### src/rtl/incdec_counter_nbit.sv
// Registered N-bit up/down step counter built on a ripple chain of inc/dec cells,
// with load, wrap/saturate policy, limit pulse and target-match stop.
module incdec_counter_nbit #(
    parameter int               WIDTH   = 4,
    parameter logic [WIDTH-1:0] RST_VAL = '0
) (
    input  logic             clk,
    input  logic             rst,
    input  logic             en,
    input  logic             id,
    input  logic             ld,
    input  logic [WIDTH-1:0] din,
    input  logic             sat,
    input  logic [WIDTH-1:0] tgt,
    input  logic             tgt_en,
    output logic [WIDTH-1:0] q,
    output logic             ovf,
    output logic             zero,
    output logic             done
);

    typedef enum logic {RUN, DONE} state_e;

    state_e           state_q, state_d;
    logic [WIDTH-1:0] q_q, q_d;
    logic             ovf_q, ovf_d;
    logic             zero_q, zero_d;

    logic [WIDTH:0]   c;
    logic [WIDTH-1:0] step;
    logic             lim;

    // Each cell toggles on an incoming carry; it passes the carry on when its
    // bit is 1 (inc) or 0 (dec). A carry out of the MSB means a limit crossing.
    assign c[0] = 1'b1;

    genvar i;
    generate
        for (i = 0; i < WIDTH; i++) begin : g_cell
            assign step[i]  = q_q[i] ^ c[i];
            assign c[i+1]   = (id ? q_q[i] : ~q_q[i]) & c[i];
        end
    endgenerate

    assign lim = c[WIDTH];

    always_comb begin
        q_d     = q_q;
        ovf_d   = 1'b0;
        state_d = state_q;
        unique case (state_q)
            RUN: begin
                if (ld) begin
                    q_d = din;
                    if (tgt_en && din == tgt) state_d = DONE;
                end else if (en) begin
                    ovf_d = lim;
                    q_d   = (lim && sat) ? q_q : step;
                    if (tgt_en && q_d == tgt) state_d = DONE;
                end
            end
            DONE: begin
                if (ld) begin
                    q_d     = din;
                    state_d = (tgt_en && din == tgt) ? DONE : RUN;
                end else if (!tgt_en) begin
                    state_d = RUN;
                end
            end
            default: state_d = RUN;
        endcase
        zero_d = (q_d == '0);
    end

    always_ff @(posedge clk) begin
        if (rst) begin
            q_q     <= RST_VAL;
            ovf_q   <= 1'b0;
            zero_q  <= (RST_VAL == '0);
            state_q <= RUN;
        end else begin
            q_q     <= q_d;
            ovf_q   <= ovf_d;
            zero_q  <= zero_d;
            state_q <= state_d;
        end
    end

    assign q    = q_q;
    assign ovf  = ovf_q;
    assign zero = zero_q;
    assign done = (state_q == DONE);

endmodule

### config.mk
export PLATFORM = ihp-sg13g2
export DESIGN_NAME = incdec_counter_nbit
export DESIGN_NICKNAME = d
export VERILOG_FILES = /design/src/rtl/incdec_counter_nbit.sv
export SDC_FILE = /design/constraint.sdc
export NUM_CORES = 1
export LEC_CHECK = 0
export BUFFER_PORTS_ARGS = -buffer_cell sg13g2_buf_2
export CELL_PAD_IN_SITES_DETAIL_PLACEMENT = 1
export CELL_PAD_IN_SITES_GLOBAL_PLACEMENT = 1
export CORE_AREA = 18 18 81 84
export CTS_BUF_LIST = sg13g2_buf_8 sg13g2_buf_16
export DETAILED_ROUTE_END_ITERATION = 10
export DIE_AREA = 0 0 99 102
export PLACE_DENSITY = 0.68
export SYNTH_ARGS = -nofsm -noshare
export SYNTH_HDL_FRONTEND = slang
export SYNTH_SLANG_ARGS = --single-unit
### constraint.sdc
create_clock -name clk -period 1 [get_ports clk]
set_input_delay 0.2 -clock clk [delete_from_list [all_inputs] [get_ports clk]]
set_output_delay 0.2 -clock clk [all_outputs]
set_load 0.02 [all_outputs]
==> results.json, run 1 <==
{
  "place_inst": 146,
  "metal4_length_um": 23,
  "final.min_clock_period_ns": 1.14,
  "worstPathArrival_ns": 1.13,
  "status": "finished with violations",
  "ys_types": 30,
  "max_freq_mhz": 877,
  "slew_headroom_pct": 91.9,
  "dr.pass1.iters": 4,
  "yosys_warnings": 1,
  "wl_um": 3290,
  "power.density_nw_per_um2": 544,
  "boundaryPins": 22,
  "hp-start": "tgt_en",
  "htree_levels": 1,
  "grtUsageTotal_pct": 4.85,
  "ys_seq_area_share_pct": 26.4,
  "antenna_found_initial": 0,
  "violations": "negative setup slack",
  "min_path_type": "input pin to register",
  "detail-route-antenna-nets": 0,
  "coreArea_um2": 4010,
  "rows": 17,
  "cts_tree": "done",
  "rsz0062_at_grt": "yes",
  "crit_chain": "buf_2, nor2_1, o21ai_1, a22oi_1, xor2_1, nand3_1, o21ai_1",
  "drv_fanout": 0,
  "drtIter0Drc": 46,
  "nets": 171,
  "die-area_um2": 10100,
  "drc": 0,
  "reg2reg_from": "q[0]",
  "clockBufferDepth": 2,
  "tapCellCount": 0,
  "grt_first_pass_wirelength_um": 5450,
  "grt_max_degree": 9,
  "cts_buffers": 3,
  "worstSetupEndpointType": "register",
  "clk_latency_ns": 0.12,
  "path_common_cell": "o21ai_1",
  "vias": 855,
  "crit_path_start": "q[0]",
  "most-common-layout-cells": "27 x buf_2, 23 x buf_1, 16 x o21ai_1",
  "die_w_um": 99,
  "overflow": 0,
  "worst_path_max_delay_cell": "dfrbpq_2",
  "hold_violations": 0,
  "r2r_cells": 7,
  "top_layer": "Metal4",
  "final-max-slew-violation-count": 0,
  "hold_path_depth": 3,
  "cp-start-kind": "register",
  "clock-sinks": 7,
  "wl_per_cell_um": 21.2,
  "hold_end": "done",
  "r2r-end": "done",
  "syn2layout_area_growth_pct": 39.6,
  "synthCells": 97,
  "maxCapViolations": 0,
  "layout_commonest_cell": "buf_2",
  "path_clk_slew_ns": 0.02,
  "critPathKind": "register to register",
  "avgSynthCellArea_um2": 13.4,
  "layout-drive-gt1-share_pct": 28.4,
  "reg2reg_slack_ns": -0.14,
  "vdd_drop_max_mv": 5.01,
  "place.gp.congestion": 0.492,
  "min_period_over_period_pct": 114,
  "vias_per_cell": 5.52,
  "skew_ns": 0.000262,
  "worst_pin_slew_ns": 0.204,
  "fin_ws_ns": -0.141,
  "crit_path_max_incr_delay_ns": 0.21,
  "wl_metal3_um": 1360,
  "grt_pass1_vias": 881,
  "initial_utilization_pct": 32.4,
  "hpwl_um": 2800,
  "setup_viol": 4,
  "drt-metal2-wl_um": 1910,
  "timing.hold.ws_ns": 0.256,
  "ys_ff_latch": 7,
  "antenna_cells": 0,
  "instances_no_fill": 155,
  "cp_max_fo": 7,
  "synth.cell_area_um2": 1300,
  "leakage_uw": 0.127,
  "required_ns": 0.99,
  "die-height_um": 102,
  "cts_root_buf": "buf_8",
  "io_buffer_count": 21
}
-- per-layer routing --
metal   vias to the layer above  GRT usage [%]
Metal3                        7           6.80
Metal2                      387           13.3
Metal4                        0              0
Metal1                      461              -
Metal5                        -              0
-- timing repair --
action / CTS / global route
resized for setup: 6 / 2
endpoints found under the setup margin: 4 / 6
hold buffers: 0 / 0
pin swaps: 10 / 4
setup buffers: 5 / 3
cloned: 0 / 0
-- synth_stat cells --
| library cell | count | area share [%] |
|---|---|---|
| a21o_1 | 3 | 2.9 |
| a21oi_1 | 5 | 3.5 |
| a21oi_2 | 1 | 1.1 |
| a221oi_1 | 2 | 2.2 |
| a22oi_1 | 3 | 2.5 |
| and2_1 | 1 | 0.70 |
| and4_2 | 1 | 1.3 |
| buf_4 | 2 | 2.2 |
| buf_8 | 3 | 5.4 |
| dfrbpq_1 | 7 | 26 |
| inv_1 | 6 | 2.5 |
| mux2_1 | 1 | 1.4 |
| nand2_1 | 6 | 3.3 |
| nand2b_1 | 3 | 2.1 |
| nand3_1 | 2 | 1.4 |
| nand3b_1 | 2 | 2.0 |
| nand4_1 | 3 | 2.5 |
| nor2_1 | 7 | 3.9 |
| nor2b_1 | 4 | 2.8 |
| nor2b_2 | 1 | 0.98 |
| nor3_1 | 2 | 1.4 |
| nor4_1 | 2 | 1.7 |
| nor4_2 | 1 | 1.7 |
| o21ai_1 | 16 | 11 |
| or2_1 | 2 | 1.4 |
| or3_1 | 1 | 0.98 |
| or3_2 | 1 | 1.1 |
| or4_1 | 1 | 1.1 |
| tiehi | 1 | 0.56 |
| xor2_1 | 7 | 7.8 |
-- report_power, final --
part | switching (uW) | internal [uW] | total (uW)
sequential | 15.8 | 402 | 418
combinational | 135 | 131 | 266
clock | 80.6 | 223 | 304
total | 232 | 756 | 988
-- registers in the layout, summed over array words and instances, names as in the netlist --
signal and cells:
zero 1, q 4, ovf 1, done 1
-- worst max-delay path: cells and delay by family, from the launching register on --
kind | cells | cell delay [ns]
AO/OA/AOI/OAI | 3 | 0.36
flip-flops | 1 | 0.21
XOR/XNOR | 1 | 0.18
AND/OR/NAND/NOR | 2 | 0.17
buffers and inverters | 1 | 0.10
-- area by class of cell --
cell class | count | area [um2]
tie cells | 7 | 50.8
flip-flops and latches | 7 | 350
multi-input cells | 78 | 824
clock buffers | 3 | 70.8
clock inverters | 1 | 5.44
inverters | 6 | 32.7
fillers | 320 | 2190
repair buffers | 53 | 483
-- through the flow --
step	setup TNS (ns)	total power, uW	area, um2	util, %	setup slack (ns)
floorplan	-0.0716	575	1360	-	-0.0405
global placement	-0.727	662	1670	41.8	-0.214
detailed placement	-0.796	668	1670	41.8	-0.222
CTS	-0.382	988	1810	45.2	-0.116
global route	-0.923	1040	1820	45.3	-0.232
finish	-0.383	988	1820	45.3	-0.141
-- logic make-up after synthesis --
family                    synth area share [%]
AOI/OAI and AO/OA                         23.4
muxes                                     1.39
and+or+nand+nor                           30.3
other                                    0.558
buffers and inverters                     10.2
xor gates and xnor gates                  7.81
DFF                                       26.4
-- worst max-delay path by stage --
stage | end
CTS | done
global route | done
floorplan | zero
detailed placement | done
global placement | zero
finish | done
Note: power is estimated with default switching activity, not from simulation.
==> run 2, diff against run 1 <==
Settings changed: PLACE_DENSITY 0.68 to 0.65.
Clock period 1 ns to 1.3 ns, I/O delays scaled along.
==> results.json, run 2 (same netlist as run 1, synthesis figures left out) <==
{
  "p_int_uw": 557,
  "hold_violations": 0,
  "clkPwrFrac_pct": 32.3,
  "p_total_uw": 733,
  "htree_levels": 1,
  "syn2layout_area_growth_pct": 24.1,
  "io_buffer_count": 21,
  "layout_commonest_cell": "buf_2",
  "place.gp.congestion": 0.504,
  "worstSetupEndpointType": "register",
  "cts_root_buf": "buf_8",
  "worstPathArrival_ns": 1.22,
  "coreArea_um2": 4010,
  "max_freq_mhz": 825,
  "vias_per_cell": 6.07,
  "grt_first_pass_wirelength_um": 5130,
  "final-max-slew-violation-count": 0,
  "rows": 17,
  "hpwl_um": 2650,
  "boundaryPins": 22,
  "leakage_uw": 0.141,
  "die_w_um": 99,
  "clockBufferDepth": 2,
  "drtIter0Drc": 57,
  "p_switching_uw": 176,
  "worst_pin_slew_ns": 0.187,
  "min_path_type": "input pin to register",
  "layout-drive-gt1-share_pct": 25.0,
  "skew_ns": 0.00222,
  "largest_register_ffs": 4,
  "die-height_um": 102,
  "fin_ws_ns": 0.0880,
  "drc": 0,
  "cts_buffers": 3,
  "drv_fanout": 0,
  "antenna_cells": 0,
  "final.min_clock_period_ns": 1.21,
  "ctsHoldBuffers": 0,
  "path_clk_slew_ns": 0.02,
  "grt_max_degree": 9,
  "nets": 152,
  "maxCapViolations": 0,
  "cts_tree": "done",
  "clk_latency_ns": 0.12,
  "setup_viol": 0,
  "grt_pass1_vias": 834,
  "cp_max_fo": 8,
  "clock-sinks": 7,
  "most-common-layout-cells": "25 x buf_2, 16 x o21ai_1, 9 x buf_1",
  "power.share.sequential_pct": 43.6,
  "grtUsageTotal_pct": 4.58,
  "vias": 825,
  "wl_per_cell_um": 24.1,
  "cp-start-kind": "register",
  "fillers": 326,
  "detail-route-antenna-nets": 0,
  "dr.pass1.iters": 4,
  "required_ns": 1.31,
  "antenna_found_initial": 0,
  "wl_um": 3280,
  "seqCellArea_um2": 345,
  "switching_share_pct": 24.0,
  "overflow": 0,
  "totalNegativeSetupSlack_ns": 0,
  "power.density_nw_per_um2": 454,
  "status": "finished clean",
  "tapCellCount": 0,
  "multi_input_area_um2": 818,
  "vdd_drop_max_mv": 1.99,
  "die-area_um2": 10100,
  "min_period_over_period_pct": 93.2,
  "dpl_worst_slack_ns": -0.00696,
  "initial_utilization_pct": 32.4,
  "critPathKind": "register to register",
  "power.share.combinational_pct": 24.1,
  "slew_headroom_pct": 92.5
}
==> run 2: cell types whose count changed in the layout (fill, tap and decap cells not counted) <==
cell      change
buf_1        -14
buf_8         -3
dfrbpq_1      +3
dfrbpq_2      -3
buf_2         -2
and2_1        +1
and2_2        -1
nor2b_1       +1
nor2b_2       -1
==> run 2: layer usage <==
| layer | vias up | wire (um) | GRT usage, % |
|---|---|---|---|
| Metal1 | 420 | - | - |
| Metal3 | 18 | 1450 | 7.17 |
| Metal2 | 387 | 1750 | 11.6 |
| Metal4 | 0 | 83 | 0 |
| Metal5 | - | 0 | 0 |
==> run 2: final timing paths <==
kind	slack, ns	depth (start not counted)	end	from
min	0.32	2	q[0]	rst
max	0.09	8	zero	q[1]
max reg2reg	0.09	8	zero	q[1]
min reg2reg	0.46	3	done	done
==> run 2: final cells by class <==
type	count	share of cell area, %
clock inverter	1	0.337
clock buffer	3	4.38
timing repair buffer	34	18.1
tie	7	3.15
multi-input combinational	78	50.7
inverter	6	2.02
sequential	7	21.3
==> run 2: through the flow <==
step | instances | utilization (%) | cell area, um2 | hold WS, ns
CTS | 133 | 39.6 | 1590 | 0.317
finish | 136 | 40.3 | 1610 | 0.321
global route | 136 | 40.3 | 1610 | 0.327
floorplan | 103 | - | 1340 | 0.316
detailed placement | 129 | 37.7 | 1510 | 0.446
global placement | 129 | 37.7 | 1510 | 0.441
==> run 2: critical path, stage by stage, from the launching register on <==
cell and delay (ns):
dfrbpq_1 0.26, buf_1 0.13, nand2_1 0.08, o21ai_1 0.12, o21ai_1 0.07, buf_2 0.10
a221oi_1 0.15, nor3_1 0.07, a21o_1 0.11
==> run 2: repair_timing <==
action                                 CTS  global route
endpoints found under the hold margin    0             0
setup endpoints to repair                0             2
resized for setup                        0             2
setup buffers                            0             3
==> run 2: power by group through the flow <==
stage / clock, uW / combinational (uW) / sequential (uW)
global placement: 0 / 165 / 321
finish: 237 / 177 / 320
floorplan: 0 / 113 / 324
CTS: 241 / 169 / 319
detailed placement: 0 / 168 / 321
global route: 254 / 197 / 322
==> run 3, diff against run 2 <==
==> constraint.sdc (replaced) <==
create_clock -name clk -period 1.3 [get_ports clk]
set_input_delay 0.065 -clock clk [delete_from_list [all_inputs] [get_ports clk]]
set_output_delay 0.065 -clock clk [all_outputs]
set_load 0.02 [all_outputs]
==> results.json, run 3 (same netlist as run 1, synthesis figures left out) <==
{
  "crit_chain": "and2_1, nand4_1, a21oi_2, o21ai_1, a221oi_1, a21o_1",
  "critPathKind": "register to register",
  "vdd_drop_max_mv": 5.31,
  "drv_fanout": 0,
  "grt_first_pass_wirelength_um": 5400,
  "drc": 0,
  "totalNegativeSetupSlack_ns": 0,
  "fillers": 312,
  "slew_headroom_pct": 92.4,
  "cts_root_buf": "buf_8",
  "dr.pass1.iters": 4,
  "fin_ws_ns": 0.107,
  "crit_buf_inv": 0,
  "wl_per_cell_um": 24.5,
  "io_buffer_count": 21,
  "path_clk_slew_ns": 0.02,
  "p_total_uw": 730,
  "die-area_um2": 10100,
  "worstSetupEndpointType": "register",
  "boundaryPins": 22,
  "p_switching_uw": 173,
  "die_w_um": 99,
  "fin_area_um2": 1610,
  "crit_path_max_incr_delay_ns": 0.24,
  "cts_tree": "done",
  "dpl_worst_slack_ns": 0.0667,
  "min_path_type": "input pin to register",
  "switching_share_pct": 23.7,
  "syn2layout_area_growth_pct": 23.6,
  "final.min_clock_period_ns": 1.19,
  "vias_per_cell": 5.84,
  "coreArea_um2": 4010,
  "min_period_over_period_pct": 91.7,
  "crit_path_start": "q[0]",
  "clkPwrFrac_pct": 32.2,
  "cp_top_family": "compound AO/OA/AOI/OAI gates",
  "power.density_nw_per_um2": 454,
  "wl_um": 3280,
  "tapCellCount": 0,
  "ctsHoldBuffers": 0,
  "grtUsageTotal_pct": 4.89,
  "reg2reg_from": "q[0]",
  "vias": 782,
  "power.share.sequential_pct": 43.6,
  "power.share.combinational_pct": 24.3,
  "hpwl_um": 2740,
  "grt_pass1_vias": 818,
  "worst_pin_slew_ns": 0.192,
  "p_int_uw": 557,
  "antenna_found_initial": 0,
  "rsz0062_at_grt": "no",
  "clockBufferDepth": 2,
  "place.gp.congestion": 0.498,
  "htree_levels": 1,
  "clk_latency_ns": 0.12,
  "worstPathArrival_ns": 1.20,
  "nets": 150,
  "rows": 17,
  "most-common-layout-cells": "25 x buf_2, 16 x o21ai_1",
  "hold_violations": 0,
  "maxCapViolations": 0,
  "final-max-slew-violation-count": 0,
  "initial_utilization_pct": 32.4,
  "largest_register_ffs": 4,
  "die-height_um": 102,
  "drtIter0Drc": 35,
  "antenna_cells": 0,
  "place_area_um2": 1500,
  "overflow": 0,
  "cp_max_fo": 8,
  "grt_max_degree": 9,
  "setup_viol": 0,
  "status": "finished clean",
  "leakage_uw": 0.143,
  "layout_commonest_cell": "buf_2",
  "worst_path_max_delay_cell": "dfrbpq_1",
  "skew_ns": 0.000465,
  "cp-start-kind": "register",
  "max_freq_mhz": 838,
  "layout-drive-gt1-share_pct": 26.1,
  "clock-sinks": 7,
  "required_ns": 1.31,
  "hp-start": "rst",
  "detail-route-antenna-nets": 0,
  "cts_buffers": 3
}
==> run 3: cell types whose count changed in the layout (fill, tap and decap cells not counted), sizes merged <==
cell and delta:
buf -2
==> run 3: layout make-up <==
class	count	area, um2	area share, %
multi-input combinational	78	826	51.4
clock buffer	3	70.8	4.40
clock inverter	1	5.44	0.339
inverter	6	32.7	2.03
timing repair buffer	32	278	17.3
tie	7	50.8	3.16
sequential	7	345	21.4
==> run 3: worst register-to-register path, stage delays in order (launching register included) <==
cell and delay, ns:
dfrbpq_1 0.24, and2_1 0.17, nand4_1 0.17, a21oi_2 0.13, o21ai_1 0.09, a221oi_1 0.15, a21o_1 0.13
==> run 3: metal layers <==
layer | GRT usage, % | wire, um | share of wire (%) | vias up
Metal5 | 0 | 0 | 0 | -
Metal4 | 0 | 50 | 1.5 | 0
Metal3 | 6.80 | 1420 | 43 | 12
Metal2 | 13.4 | 1810 | 55 | 348
Metal1 | - | - | - | 422
==> run 3: power by group through the flow <==
stage	Sequential (uW)	Combinational, uW	Clock (uW)
4_1_cts	317	170	242
2_1_floorplan	324	113	0
3_3_place_gp	319	165	0
3_5_place_dp	319	168	0
6_report	318	177	235
5_1_grt	320	197	252
==> run 3: repair_timing <==
action	in CTS	in global routing
setup buffers	0	2
gates resized for setup	0	4
endpoints found under the setup margin	0	2
==> run 3: path summary, 6_finish.rpt <==
check	end	depth (start not counted)	slack (ns)
setup reg to reg	zero	6	0.11
setup / recovery	zero	6	0.11
hold reg to reg	done	3	0.45
hold / removal	q[0]	2	0.13
==> run 3: through the flow <==
step	utilization [%]	instances	hold slack (ns)
floorplan	-	103	0.121
global placement	37.5	128	0.254
detailed placement	37.5	128	0.254
CTS	39.4	132	0.125
global route	40.1	134	0.135
finish	40.1	134	0.128
